==> src/rtl/hazard_scoreboard.sv <==
// Issue-side hazard scoreboard for the 4-stage integer pipeline: tracks pending
// destination writes per unit, stalls ID on RAW/WAW/structural hazards, publishes completions.
module hazard_scoreboard #(
  parameter int unsigned LD_LAT  = 2,
  parameter int unsigned MUL_LAT = 3,
  parameter int unsigned DIV_LAT = 8
) (
  input  logic        clk,
  input  logic        rst,
  input  logic        issue_vld,
  input  logic [1:0]  issue_unit,
  input  logic        issue_wr,
  input  logic [3:0]  issue_Rd,
  input  logic [3:0]  issue_Rs1,
  input  logic [3:0]  issue_Rs2,
  input  logic        issue_use1,
  input  logic        issue_use2,
  output logic        stall,
  output logic        issue_ack,
  output logic [3:0]  alu_Rd,
  output logic [3:0]  ld_Rd,
  output logic [3:0]  mul_Rd,
  output logic [3:0]  div_Rd,
  output logic        alu_vld,
  output logic        ld_vld,
  output logic        mul_vld,
  output logic        div_vld,
  output logic [15:0] busy
);

  typedef enum logic [1:0] {UNIT_ALU, UNIT_LD, UNIT_MUL, UNIT_DIV} unit_e;
  typedef enum logic [1:0] {DIV_IDLE, DIV_RUN, DIV_DONE} div_state_e;

  localparam int unsigned CW = $clog2(DIV_LAT + 1);

  logic [15:0] busy_q;
  logic [1:0]  owner_q [16];

  logic        alu_vld_q;
  logic [3:0]  alu_rd_q;
  logic [LD_LAT-1:0]  ld_vld_sr;
  logic [3:0]         ld_rd_sr [LD_LAT];
  logic [MUL_LAT-1:0] mul_vld_sr;
  logic [3:0]         mul_rd_sr [MUL_LAT];

  div_state_e  div_state_q, div_state_n;
  logic [CW-1:0] div_cnt_q;
  logic [3:0]  div_tag_q;
  logic        div_wr_q;

  logic [15:0] complete_vec, clr_vec, set_vec;
  logic raw1, raw2, waw, div_struct;
  logic acc_alu, acc_ld, acc_mul, acc_div, acc_wr;

  assign alu_vld = alu_vld_q;
  assign alu_Rd  = alu_rd_q;
  assign ld_vld  = ld_vld_sr[LD_LAT-1];
  assign ld_Rd   = ld_rd_sr[LD_LAT-1];
  assign mul_vld = mul_vld_sr[MUL_LAT-1];
  assign mul_Rd  = mul_rd_sr[MUL_LAT-1];
  assign div_vld = (div_state_q == DIV_DONE) & div_wr_q;
  assign div_Rd  = div_tag_q;
  assign busy    = busy_q;

  // Only the recorded owner clears a busy bit; WAW stalling keeps one writer per register.
  always_comb begin
    complete_vec = '0;
    clr_vec      = '0;
    if (alu_vld) begin
      complete_vec[alu_Rd] = 1'b1;
      if (owner_q[alu_Rd] == UNIT_ALU) clr_vec[alu_Rd] = 1'b1;
    end
    if (ld_vld) begin
      complete_vec[ld_Rd] = 1'b1;
      if (owner_q[ld_Rd] == UNIT_LD) clr_vec[ld_Rd] = 1'b1;
    end
    if (mul_vld) begin
      complete_vec[mul_Rd] = 1'b1;
      if (owner_q[mul_Rd] == UNIT_MUL) clr_vec[mul_Rd] = 1'b1;
    end
    if (div_vld) begin
      complete_vec[div_Rd] = 1'b1;
      if (owner_q[div_Rd] == UNIT_DIV) clr_vec[div_Rd] = 1'b1;
    end
  end

  always_comb begin
    raw1       = issue_use1 & busy_q[issue_Rs1] & ~complete_vec[issue_Rs1];
    raw2       = issue_use2 & busy_q[issue_Rs2] & ~complete_vec[issue_Rs2];
    waw        = issue_wr & busy_q[issue_Rd] & ~complete_vec[issue_Rd];
    div_struct = (issue_unit == UNIT_DIV) & (div_state_q == DIV_RUN);
    stall      = issue_vld & (raw1 | raw2 | waw | div_struct);
    issue_ack  = issue_vld & ~stall & ~rst;
    acc_alu    = issue_ack & (issue_unit == UNIT_ALU);
    acc_ld     = issue_ack & (issue_unit == UNIT_LD);
    acc_mul    = issue_ack & (issue_unit == UNIT_MUL);
    acc_div    = issue_ack & (issue_unit == UNIT_DIV);
    acc_wr     = issue_ack & issue_wr;
    set_vec    = acc_wr ? (16'h0001 << issue_Rd) : '0;
  end

  always_comb begin
    div_state_n = div_state_q;
    case (div_state_q)
      DIV_IDLE: if (acc_div) div_state_n = DIV_RUN;
      DIV_RUN:  if (div_cnt_q == CW'(2)) div_state_n = DIV_DONE;
      DIV_DONE: div_state_n = acc_div ? DIV_RUN : DIV_IDLE;
      default:  div_state_n = DIV_IDLE;
    endcase
  end

  always_ff @(posedge clk) begin
    if (rst) begin
      busy_q      <= '0;
      alu_vld_q   <= 1'b0;
      alu_rd_q    <= '0;
      ld_vld_sr   <= '0;
      mul_vld_sr  <= '0;
      div_state_q <= DIV_IDLE;
      div_cnt_q   <= '0;
      div_tag_q   <= '0;
      div_wr_q    <= 1'b0;
      for (int unsigned i = 0; i < 16; i++) owner_q[i] <= '0;
      for (int unsigned i = 0; i < LD_LAT; i++) ld_rd_sr[i] <= '0;
      for (int unsigned i = 0; i < MUL_LAT; i++) mul_rd_sr[i] <= '0;
    end else begin
      // Set after clear so a same-edge reissue of a completing register stays busy.
      busy_q <= (busy_q & ~clr_vec) | set_vec;
      if (acc_wr) owner_q[issue_Rd] <= issue_unit;

      alu_vld_q <= acc_alu & issue_wr;
      alu_rd_q  <= acc_alu ? issue_Rd : '0;

      ld_vld_sr[0] <= acc_ld & issue_wr;
      ld_rd_sr[0]  <= acc_ld ? issue_Rd : '0;
      for (int unsigned i = 1; i < LD_LAT; i++) begin
        ld_vld_sr[i] <= ld_vld_sr[i-1];
        ld_rd_sr[i]  <= ld_rd_sr[i-1];
      end

      mul_vld_sr[0] <= acc_mul & issue_wr;
      mul_rd_sr[0]  <= acc_mul ? issue_Rd : '0;
      for (int unsigned i = 1; i < MUL_LAT; i++) begin
        mul_vld_sr[i] <= mul_vld_sr[i-1];
        mul_rd_sr[i]  <= mul_rd_sr[i-1];
      end

      div_state_q <= div_state_n;
      if (acc_div) begin
        div_cnt_q <= CW'(DIV_LAT);
        div_tag_q <= issue_Rd;
        div_wr_q  <= issue_wr;
      end else if (div_cnt_q != '0) begin
        div_cnt_q <= div_cnt_q - CW'(1);
      end
    end
  end

endmodule

==> config.mk <==
export PLATFORM = asap7
export DESIGN_NAME = hazard_scoreboard
export DESIGN_NICKNAME = d
export VERILOG_FILES = /design/src/rtl/hazard_scoreboard.sv
export SDC_FILE = /design/constraint.sdc
export NUM_CORES = 1
export LEC_CHECK = 0
export ABC_AREA = 1
export ABC_CLOCK_PERIOD_IN_PS = 525
export BUFFER_PORTS_ARGS = -buffer_cell BUFx4_ASAP7_75t_R
export CAP_MARGIN = 20
export CORE_AREA = 1 1 19.5 19.7
export CORNER = TC
export CTS_BUF_LIST = BUFx8_ASAP7_75t_R
export DETAILED_ROUTE_END_ITERATION = 10
export DIE_AREA = 0 0 20.5 20.7
export GPL_TIMING_DRIVEN = 0
export SLEW_MARGIN = 15
export SYNTH_ARGS = -nofsm -noshare
export SYNTH_HDL_FRONTEND = slang
export SYNTH_SLANG_ARGS = --single-unit
export TNS_END_PERCENT = 100
==> constraint.sdc <==
# times in ps, capacitances in fF
create_clock -name clk -period 525 [get_ports clk]
set_clock_uncertainty 5 [all_clocks]
set_input_delay 78.75 -clock clk [delete_from_list [all_inputs] [get_ports clk]]
set_output_delay 78.75 -clock clk [all_outputs]
set_load 3 [all_outputs]
==> key figures, run 1 <==
Synthesis
  – Adder-cell area share of the yosys netlist: 0%
  – Yosys warning count: 2
  – Syn Area/Cell: 0.118 µm²
  – Ys async rst share: 0%
  – Simple-gate share of the synthesized area: 37.2%
  – FF+latch count, synth: 93
  – Largest family of logic cells by synthesized area: simple AND/OR/NAND/NOR gates
  – Synthesized Nets: 1021
  – Synth Cell Area: 118 µm²
  – Cells after Synth: 1001
  – XOR/XNOR Fraction of Synth Area: 0%
  – Primary FF master, synth: DFFHQNx1
  – Complex-gate fraction of the synthesized area: 30.2%
  – Synth unique cells: 37
  – Register area share after synthesis: 23.0%

Setup path
  – Worst r2r src: ld_rd_sr[0][4]$_SDFF_PP0_
  – Crit path kind: flop to output pin
  – R2R setup slack: 29 ps
  – Worst endpoint required time: 441 ps
  – Reg-to-Reg End: owner_q[1][0]$_SDFFCE_PN0P_
  – Arr. time, crit path: 430 ps
  – CP startpoint kind: flop
  – CP Max Fanout: 6
  – Setup crit end kind: output pin
  – Register-to-Register Path Depth: 20

Finish
  – Final #Nets: 1098
  – Diodes inserted: 0
  – Fin cells: 1219
  – Finished Core Util: 39.0%
  – Fraction of layout cells with a size suffix above 1: 25.3%
  – Area grow syn2layout: 12.1%

Detailed routing
  – M2 Wirelength: 1.39 mm
  – WL/cell: 2.82 µm
  – Post-route antenna net violation count: 0
  – Via/cell ratio: 7.55
  – M4 WL: 312 µm
  – Post-Route WL: 3.44 mm
  – Residual DRC: 0
  – Via Count: 9199
  – Initial DRC Count: 176
  – M3 Routed Length: 1.67 mm
  – First-pass DRT Iterations: 4
  – Highest metal used: M6

Power and ir drop
  – Power Density: 3640 nW/µm²
  – VDD IR max: 0.00191 V
  – Lkg Pwr: 125 nW
  – Sw Share: 32.2%
  – Combinational share of power: 20.2%
  – Flop pwr share: 46.0%
  – Pint: 0.000326 W
  – Clock power frac: 33.8%
  – Net Switching: 0.000155 W

Clocking
  – Worst skew pair latency: 58 ps
  – CTS HTree Levels: 3
  – CTS tree: done
  – CTS Sinks: 93
  – CTS root buf: BUFx8
  – CTS buffer count: 9
  – Clock slew at reported path FFs: 22 ps
  – Clk buf depth: 2

Die
  – Core ar.: 339 µm²
  – Chip width: 20.5 µm
  – Initial core utilization: 34.8%
  – Die footprint: 424 µm²
  – Die H: 20.7 µm
  – Top Ports: 58
  – Number of placement rows: 68

Timing
  – Hold_ws: 41.2 ps
  – Slew headroom: 64.5%
  – Worst slew pin tran: 114 ps
  – Final hold violations: 0
  – Setup TNS: 0 ps
  – Finish-stage setup viols: 0
  – Final cycle utilization of the critical path: 97.8%
  – RSZ-0062 raised after global routing: true
  – Max Transition Viols Final: 0
  – Peak Freq: 1.95 GHz
  – Post-layout minimum cycle time: 513 ps

GRT
  – Global-route wire length before repair: 4.97 mm
  – GR Overflow Total: 0
  – Largest net degree at the start of global routing: 19
  – Vias in the first global route: 8050
  – Total GRT Usage: 9.80%

Placed design
  – Port Buffers: 53
  – Final GP Congestion: 0.647
  – Placed cell count: 1190
  – Detail Placement HPWL: 2.80 mm

Run status
  – Outcome: completed

Hold path
  – Hold crit path type: flop to flop
  – Hold path start: mul_rd_sr[0][2]$_SDFF_PP0_
  – Hold path endpoint: mul_rd_sr[0][6]$_SDFF_PP0_
  – Cells on Worst Hold Path: 1

Job
  – Number of max-cap violations: 0
## state kept, by name, summed over array words and instances, names as in the netlist, named ones only
| name | count |
|---|---|
| owner_q | 32 |
| busy | 16 |
| mul_rd_sr | 12 |
| ld_rd_sr | 8 |
| alu_Rd | 4 |
| div_Rd | 4 |
| div_cnt_q | 4 |
| mul_vld_sr | 3 |
| div_state_q | 2 |
| ld_vld_sr | 2 |
| alu_vld | 1 |
| div_wr_q | 1 |
## kinds of logic after synthesis
group                  count (synthesis)
buffers and inverters                189
and+or+nand+nor                      403
DFF                                   93
AOI/OAI and AO/OA                    316
## power groups by stage
stage / Combinational [W] / Sequential (W) / Clock, W
floorplan: 0.0000763 / 0.000230 / 0
global placement: 0.0000941 / 0.000231 / 0
detailed placement: 0.0000945 / 0.000231 / 0
CTS: 0.0000951 / 0.000222 / 0.000165
global route: 0.000101 / 0.000222 / 0.000171
finish: 0.0000972 / 0.000222 / 0.000163
## layer usage
| layer | track usage [%] | vias up |
|---|---|---|
| M4 | 1.96 | 61 |
| M3 | 19.3 | 591 |
| M1 | - | 3493 |
| M5 | 1.55 | 3 |
| M6 | 0 | 0 |
| M2 | 24.7 | 5051 |
| M7 | 0 | - |
## final cells by class
class / count / area [µm²]
fill: 1673 / 207
multi-input combinational: 719 / 80.5
sequential: 93 / 27.1
inverter: 141 / 6.77
timing repair buffer: 66 / 6.55
buffer: 48 / 4.64
tap: 136 / 3.97
clock buffer: 10 / 1.75
clock inverter: 6 / 0.977
## Yosys cell counts (4+ instances only)
master | count | area share (%)
AND2x2 | 32 | 2.4
AND3x1 | 28 | 2.1
AO21x1 | 78 | 5.8
AO221x1 | 12 | 1.5
AO22x1 | 34 | 3.8
AOI21x1 | 55 | 5.4
AOI22x1 | 6 | 0.74
BUFx2 | 26 | 1.6
BUFx3 | 9 | 0.67
BUFx4f | 4 | 0.40
BUFx6f | 8 | 0.99
DFFHQNx1 | 93 | 23
INVx1 | 119 | 4.4
INVx2 | 13 | 0.64
NAND2x1 | 103 | 7.6
NAND2x2 | 24 | 3.0
NAND3x1 | 55 | 7.5
NOR2x1 | 102 | 7.6
NOR2x2 | 13 | 1.6
NOR3x1 | 18 | 2.4
NOR3x2 | 4 | 0.99
OA21x2 | 31 | 2.7
OAI21x1 | 89 | 8.8
OAI22x1 | 5 | 0.62
OR3x1 | 14 | 1.0
## per-stage QoR
step	setup slack, ps	total power (W)	area, µm²
2_1_floorplan	85.9	0.000306	118
6_report	11.6	0.000482	132
5_1_grt	-4.57	0.000494	132
3_5_place_dp	-4.53	0.000325	127
4_1_cts	-0.861	0.000482	131
3_3_place_gp	-6.79	0.000325	127
## worst max-delay path: stages, from the launching register on
cell,delay (ps)
DFFHQNx1,55
BUFx6f,28
NAND2x2,14
NOR2x2,24
NAND2x1,22
NAND3x1,31
NOR2x1,26
AOI21x1,17
NAND2x1,13
AOI21x1,18
INVx1,14
AOI21x1,14
NOR2x1,18
NOR3x1,24
NOR2x1,16
BUFx4,30
## timing repair
| action | 4_1_cts | 5_1_grt |
|---|---|---|
| pin swaps | 3 | 9 |
| cloned | 0 | 0 |
| setup endpoints to repair | 2 | 2 |
| gates resized for setup | 9 | 9 |
| hold buffers | 0 | 0 |
| setup buffers | 5 | 8 |
## layout by cell type, fill, tap and decap left out, drive strengths merged
| cell type | instances |
|---|---|
| DFFHQN | 93 |
| AND5 | 1 |
| AO221 | 12 |
| AND3 | 28 |
| AO21 | 78 |
| AO32 | 1 |
| AOI21 | 55 |
| OR4 | 3 |
| CKINVDC | 1 |
| AO22 | 34 |
| OAI21 | 89 |
| OAI22 | 5 |
| AOI211 | 2 |
| OA21 | 31 |
| AOI22 | 6 |
| NOR2 | 115 |
| NOR3 | 22 |
| AOI221 | 3 |
| NAND2 | 127 |
| NAND3 | 56 |
| AND4 | 3 |
| AND2 | 32 |
| INV | 146 |
| BUF | 124 |
| OR2 | 2 |
| OR3 | 14 |
## worst max-delay path by stage
stage / from / end / slack [ps] / cells past startpoint
floorplan: issue_Rs1[1] / owner_q[12][0]$_SDFFCE_PN0P_ / 86 / 18
global placement: issue_Rd[0] / owner_q[0][1]$_SDFFCE_PN0P_ / -7 / 17
detailed placement: issue_Rd[0] / owner_q[1][1]$_SDFFCE_PN0P_ / -5 / 17
CTS: mul_rd_sr[0][9]$_SDFF_PP0_ / stall / -0.9 / 15
global route: ld_rd_sr[0][4]$_SDFF_PP0_ / issue_ack / -5 / 16
finish: ld_rd_sr[0][4]$_SDFF_PP0_ / stall / 12 / 15
Note: power is estimated with default switching activity, not from simulation.
==> run 2, diff against run 1 <==
CTS_BUF_LIST = BUFx16f_ASAP7_75t_R   (was BUFx8_ASAP7_75t_R)
==> run 2 against run 1 <==
  * Total power is 14% higher
  * Register-to-register slack hardly changed
  * Via count is 0.42% higher
  * Critical path type is now input port to output pin
  * Flip-flop and latch count stayed put
  * Maximum frequency is 0.61% higher
  * Die area stayed put
  * Critical path depth is 1 lower
==> key figures, run 2 (synthesis results as in run 1) <==
Placed design
  – Port Buffers: 53 (unchanged)
  – Detail Placement HPWL: 2.80 mm (unchanged)
  – Worst slack, placed: -4.53 ps (unchanged)
  – Final GP Congestion: 0.647 (unchanged)
  – Placed cell count: 1190 (unchanged)

Power and ir drop
  – Net Switching: 0.000167 W (+7.7%)
  – Sw Share: 30.5% (-1.8 points)
  – Clock power frac: 41.6% (+7.8 points)
  – Pint: 0.000382 W (+17%)
  – Lkg Pwr: 128 nW (+1.7%)
  – VDD IR max: 0.00219 V (+15%)
  – Power Density: 4120 nW/µm² (+13%)
  – Flop pwr share: 40.9% (-5.1 points)
  – Combinational share of power: 17.5% (-2.7 points)

GRT
  – Total GRT Usage: 9.80% (about the same)
  – Global-route wire length before repair: 4.96 mm (-0.16%)
  – Largest net degree at the start of global routing: 19 (unchanged)
  – GR Overflow Total: 0 (unchanged)
  – Vias in the first global route: 8038 (-0.15%)

Setup path
  – CP Max Fanout: 10 (+4)
  – CP startpoint kind: input port
  – Worst endpoint required time: 441 ps (about the same)
  – R2R setup slack: 29 ps (about the same)
  – Crit path kind: input port to output pin
  – Arr. time, crit path: 427 ps (-3 ps)
  – Setup crit end kind: output pin

Timing
  – RSZ-0062 raised after global routing: false
  – Max Transition Viols Final: 0 (unchanged)
  – Final hold violations: 0 (unchanged)
  – Worst slew pin tran: 115 ps (+1.28 ps)
  – Finish-stage setup viols: 0 (unchanged)
  – Final cycle utilization of the critical path: 97.2% (-0.59 points)
  – Slew headroom: 64.1% (-0.40 points)
  – Post-layout minimum cycle time: 510 ps (-3.11 ps)
  – PnR worst setup slack: 14.7 ps (+3.11 ps)
  – Peak Freq: 1.96 GHz (+0.61%)

Clocking
  – CTS root buf: BUFx16f
  – CTS tree: done
  – Clk buf depth: 2 (unchanged)
  – Clock slew at reported path FFs: 15 ps (-7 ps)
  – CTS buffer count: 9 (unchanged)
  – CTS HTree Levels: 3 (unchanged)
  – CTS Sinks: 93 (unchanged)
  – Worst skew pair latency: 52 ps (-6 ps)

Detailed routing
  – Residual DRC: 0 (unchanged)
  – Via/cell ratio: 7.59 (+0.59%)
  – Initial DRC Count: 194 (+10%)
  – WL/cell: 2.83 µm (+0.43%)
  – Via Count: 9238 (+0.42%)
  – Post-route antenna net violation count: 0 (unchanged)
  – Post-Route WL: 3.45 mm (+0.26%)
  – First-pass DRT Iterations: 6 (+2)

Finish
  – Largest Register: owner_q
  – Final #Nets: 1096 (-0.18%)
  – FF+latch area: 27.2 µm² (+0.11%)
  – Commonest non-fill, non-tap cell in the layout: INVx1
  – Fin cells: 1217 (-0.16%)
  – Diodes inserted: 0 (unchanged)
  – Commonest cells after routing, fill and taps aside: 118 x INVx1, 103 x NAND2x1, 96 x NOR2x1, 89 x OAI21x1, 89 x DFFHQNx1
  – Multi-input logic area: 80.5 µm² (about the same)
  – Area grow syn2layout: 12.9%
  – Fraction of layout cells with a size suffix above 1: 25.2% (-0.14 points)
  – # fillers: 1671 (-0.12%)
  – Max FFs per register: 32 (unchanged)

Die
  – Chip width: 20.5 µm (unchanged)
  – Initial core utilization: 34.8% (unchanged)
  – Die H: 20.7 µm (unchanged)
  – Number of placement rows: 68 (unchanged)
  – Die footprint: 424 µm² (unchanged)
  – Core ar.: 339 µm² (unchanged)
  – Top Ports: 58 (unchanged)

Job
  – Number of max-cap violations: 0 (unchanged)

Run status
  – Outcome: completed

Hold path
  – Hold crit path type: flop to flop
## run 2: power by group through the flow
stage	Sequential [W]	Clock, W	Combinational (W)
global placement	0.000231	0	0.0000941
floorplan	0.000230	0	0.0000763
global route	0.000225	0.000236	0.0000999
CTS	0.000225	0.000230	0.0000949
finish	0.000225	0.000229	0.0000960
detailed placement	0.000231	0	0.0000945
## run 2: final timing paths
check,endpoint,from,depth (start not counted)
max,issue_ack,issue_Rd[0],14
min,mul_rd_sr[0][6]$_SDFF_PP0_,mul_rd_sr[0][2]$_SDFF_PP0_,1
max reg2reg,owner_q[1][0]$_SDFFCE_PN0P_,mul_rd_sr[0][10]$_SDFF_PP0_,17
min reg2reg,mul_rd_sr[0][6]$_SDFF_PP0_,mul_rd_sr[0][2]$_SDFF_PP0_,1
## run 2: timing repair
action,in CTS,in global routing
setup endpoints to repair,2,2
pin swaps,0,9
hold buffers,0,0
resized for setup,2,17
gates cloned,0,1
setup buffers,1,9
## run 2: stage by stage
stage | setup TNS (ps) | total power, W | instance area [µm²] | hold WS, ps | utilization (%)
after floorplan | 0 | 0.000306 | 118 | 43.8 | -
after global placement | -92.4 | 0.000325 | 127 | 43.8 | 37.6
after detailed placement | -48.1 | 0.000325 | 127 | 44.1 | 37.6
after CTS | 0 | 0.000549 | 131 | 41.6 | 38.8
after global routing | 0 | 0.000561 | 133 | 44.0 | 39.3
final | 0 | 0.000549 | 133 | 40.7 | 39.3
## run 2: cell type report
class | instances | area share (%)
Timing Repair Buffer | 63 | 4.72
Buffer | 48 | 3.48
Sequential cell | 93 | 20.4
Clock inverter | 7 | 0.777
Multi-Input combinational cell | 720 | 60.4
Tap cell | 136 | 2.98
Clock buffer | 9 | 2.17
Inverter | 141 | 5.08
## run 2: worst max-delay path, cell delays in order
cell     delay [ps]
BUFx4            28
INVx2            19
NOR2x1           48
INVx1            55
AOI21x1          20
NOR2x1           15
NAND2x1          11
NAND2x1          21
NOR2x1           15
NAND2x1          14
AOI21x1          16
NAND3x2          26
NOR2x2           20
BUFx4            34
## run 2: layer usage
| layer | track usage, % | wire, µm |
|---|---|---|
| M2 | 24.4 | 1390 |
| M3 | 19.3 | 1680 |
| M4 | 2.29 | 314 |
| M5 | 1.57 | 60 |
| M6 | 0 | 1 |
| M7 | 0 | 0 |
==> run 3, diff against run 2 <==
CORE_AREA = 1 1 16.7 23.1   (was 1 1 19.5 19.7)
DIE_AREA = 0 0 17.7 24.1   (was 0 0 20.5 20.7)
==> run 3 against run 2 <==
  * Worst setup slack improved by 0.38 ps
  * First-iteration DRC count fell by 4.6%
  * Via count fell by 1.6%
  * Register-to-register slack improved by 16 ps
  * Flip-flop and latch count did not move
  * Die area rose by 0.52%
  * Routed wire length rose by 2.2%
  * Sequential share of layout area fell by 0.089 points
  * Core utilization fell by 0.24 points
  * Maximum frequency barely moved
==> key figures, run 3 (synthesis results as in run 1) <==
Run status
  – Outcome: completed

Finish
  – # fillers: 1735 (+3.8%)
  – FF+latch area: 27.2 µm² (about the same)
  – Final instance area: 134 µm² (+0.38%)
  – Commonest non-fill, non-tap cell in the layout: INVx1
  – Largest Register: owner_q
  – Max FFs per register: 32 (unchanged)
  – Diodes inserted: 0 (unchanged)
  – Final #Nets: 1094 (-0.18%)
  – Area grow syn2layout: 13.3%
  – Fraction of layout cells with a size suffix above 1: 25.4% (+0.23 points)
  – Multi-input logic area: 80.2 µm² (-0.31%)
  – Commonest cells after routing, fill and taps aside: 116 x INVx1, 103 x NAND2x1, 94 x NOR2x1, 90 x DFFHQNx1, 89 x OAI21x1

Placed design
  – Worst slack, placed: -15.5 ps (-10.9 ps)
  – Port Buffers: 53 (unchanged)
  – Final GP Congestion: 0.629 (-2.8%)
  – Placed Area: 128 µm² (+0.60%)
  – Detail Placement HPWL: 2.95 mm (+5.2%)

GRT
  – Vias in the first global route: 8375 (+4.2%)
  – Total GRT Usage: 9.88% (+0.078 points)
  – Largest net degree at the start of global routing: 17 (-2)
  – Global-route wire length before repair: 5.08 mm (+2.3%)
  – GR Overflow Total: 0 (unchanged)

Setup path
  – CP startpoint kind: flop
  – Slowest stage delay, CP: 53 ps (-3 ps)
  – Critical-path top delay cell: DFFHQNx1
  – Worst endpoint required time: 441 ps (about the same)
  – Crit path kind: flop to output pin
  – Crit-path cells: BUFx6f > INVx3 > NOR3x1 > NAND2x1 > NAND3x1 > NOR2x1 > NAND2x1 > NAND2x1 > AOI21x1 > INVx1 > AOI21x1 > NOR2x1 > NOR3x1 > NOR2x1 > BUFx4
  – Arr. time, crit path: 426 ps (about the same)
  – Setup crit end kind: output pin
  – Crit. path cell count: 15 (+1)
  – Crit-path leading delay family: simple AND/OR/NAND/NOR gates
  – Register-to-Register Path Depth: 18 (+1)
  – WP buf/inv: 4 (unchanged)
  – CP Max Fanout: 6 (-4)

Detailed routing
  – M4 WL: 224 µm (-29%)
  – WL/cell: 2.84 µm (+0.23%)
  – Post-route antenna net violation count: 0 (unchanged)
  – Residual DRC: 0 (unchanged)
  – Via Count: 9090 (-1.6%)
  – Initial DRC Count: 185 (-4.6%)
  – M3 Routed Length: 1.97 mm (+17%)
  – Post-Route WL: 3.52 mm (+2.2%)
  – M2 Wirelength: 1.16 mm (-17%)
  – Via/cell ratio: 7.32 (-3.5%)
  – First-pass DRT Iterations: 4 (-2)

Die
  – Initial core utilization: 34.5% (-0.35 points)
  – Core ar.: 342 µm² (+1.0%)
  – Chip width: 17.7 µm (-14%)
  – Top Ports: 58 (unchanged)
  – Die H: 24.1 µm (+16%)
  – Die footprint: 427 µm² (+0.52%)
  – Number of placement rows: 81 (+19%)

Clocking
  – CTS buffer count: 9 (unchanged)
  – Clock slew at reported path FFs: 12 ps (-3 ps)
  – CTS Sinks: 93 (unchanged)
  – CTS root buf: BUFx16f
  – Worst skew pair latency: 51 ps (about the same)
  – CTS HTree Levels: 3 (unchanged)
  – Clk buf depth: 2 (unchanged)
  – CTS tree: done

Timing
  – RSZ-0062 raised after global routing: true
  – Max Transition Viols Final: 0 (unchanged)
  – Setup TNS: 0 ps (unchanged)
  – Post-layout minimum cycle time: 510 ps (-0.380 ps)
  – Finish-stage setup viols: 0 (unchanged)
  – Slew headroom: 62.4% (-1.7 points)
  – Peak Freq: 1.96 GHz (about the same)
  – Worst slew pin tran: 120 ps (+5.42 ps)
  – Hold_ws: 41.4 ps (+0.667 ps)
  – Final hold violations: 0 (unchanged)
  – PnR worst setup slack: 15.1 ps (+0.380 ps)
  – Final cycle utilization of the critical path: 97.1% (about the same)

Power and ir drop
  – Power Density: 4200 nW/µm² (+1.8%)
  – Lkg Pwr: 127 nW (-0.12%)
  – Flop pwr share: 40.1% (-0.8 points)
  – Net Switching: 0.000158 W (-5.6%)
  – VDD IR max: 0.00177 V (-19%)
  – Pint: 0.000403 W (+5.6%)
  – Sw Share: 28.2% (-2.3 points)
  – Total power: 0.000561 W (+2.2%)
  – Combinational share of power: 17.1% (-0.4 points)
  – Clock power frac: 42.8% (+1.2 points)

Job
  – Number of max-cap violations: 0 (unchanged)

Hold path
  – Hold crit path type: flop to flop
  – Cells on Worst Hold Path: 1 (unchanged)
## run 3: layer usage
metal	up-vias	track usage (%)
M1	3487	-
M2	5010	18.7
M3	489	22.9
M4	100	2.07
M5	2	3.93
M6	2	0
M7	-	0
## run 3: worst reg2reg max path, delay by kind of cell, from the launching register on
family	cells	stage delay, ps
AO/OA/AOI/OAI	3	56
buffers and inverters	3	86
flip-flops	1	62
AND/OR/NAND/NOR	12	257
## run 3: path summary, 6_finish.rpt
path | slack [ps] | startpoint | to
worst max-delay path | 15 | mul_rd_sr[0][9]$_SDFF_PP0_ | stall
worst min register to register | 41 | ld_rd_sr[0][2]$_SDFF_PP0_ | ld_rd_sr[0][6]$_SDFF_PP0_
worst max register to register | 45 | alu_Rd[3]$_SDFF_PP0_ | owner_q[12][0]$_SDFFCE_PN0P_
worst min-delay path | 41 | ld_rd_sr[0][2]$_SDFF_PP0_ | ld_rd_sr[0][6]$_SDFF_PP0_
## run 3: area by class of cell
cell class | count | share of cell area (%)
clock buffer | 11 | 2.64
clock inverter | 5 | 0.338
multi-input combinational | 719 | 60.0
buffer | 48 | 3.47
tap | 162 | 3.53
inverter | 141 | 5.08
timing repair buffer | 62 | 4.65
sequential | 93 | 20.3
## run 3: timing repair
item | in CTS | in global routing
endpoints found under the setup margin | 2 | 2
hold buffers | 0 | 0
pin swaps | 1 | 12
resized for setup | 3 | 18
setup buffers | 4 | 5
## run 3: through the flow
stage / std cells / utilization [%]
3_3_place_gp: 1216 / 37.4
5_1_grt: 1241 / 39.0
6_report: 1241 / 39.0
3_5_place_dp: 1216 / 37.4
4_1_cts: 1236 / 38.7
2_1_floorplan: 1001 / -
## run 3: power groups by stage
stage | logic (W) | registers, W | clock network, W
after floorplan | 0.0000763 | 0.000230 | 0
after global placement | 0.0000947 | 0.000231 | 0
after detailed placement | 0.0000951 | 0.000231 | 0
after CTS | 0.0000958 | 0.000225 | 0.000241
after global routing | 0.0000999 | 0.000225 | 0.000249
final | 0.0000960 | 0.000225 | 0.000240
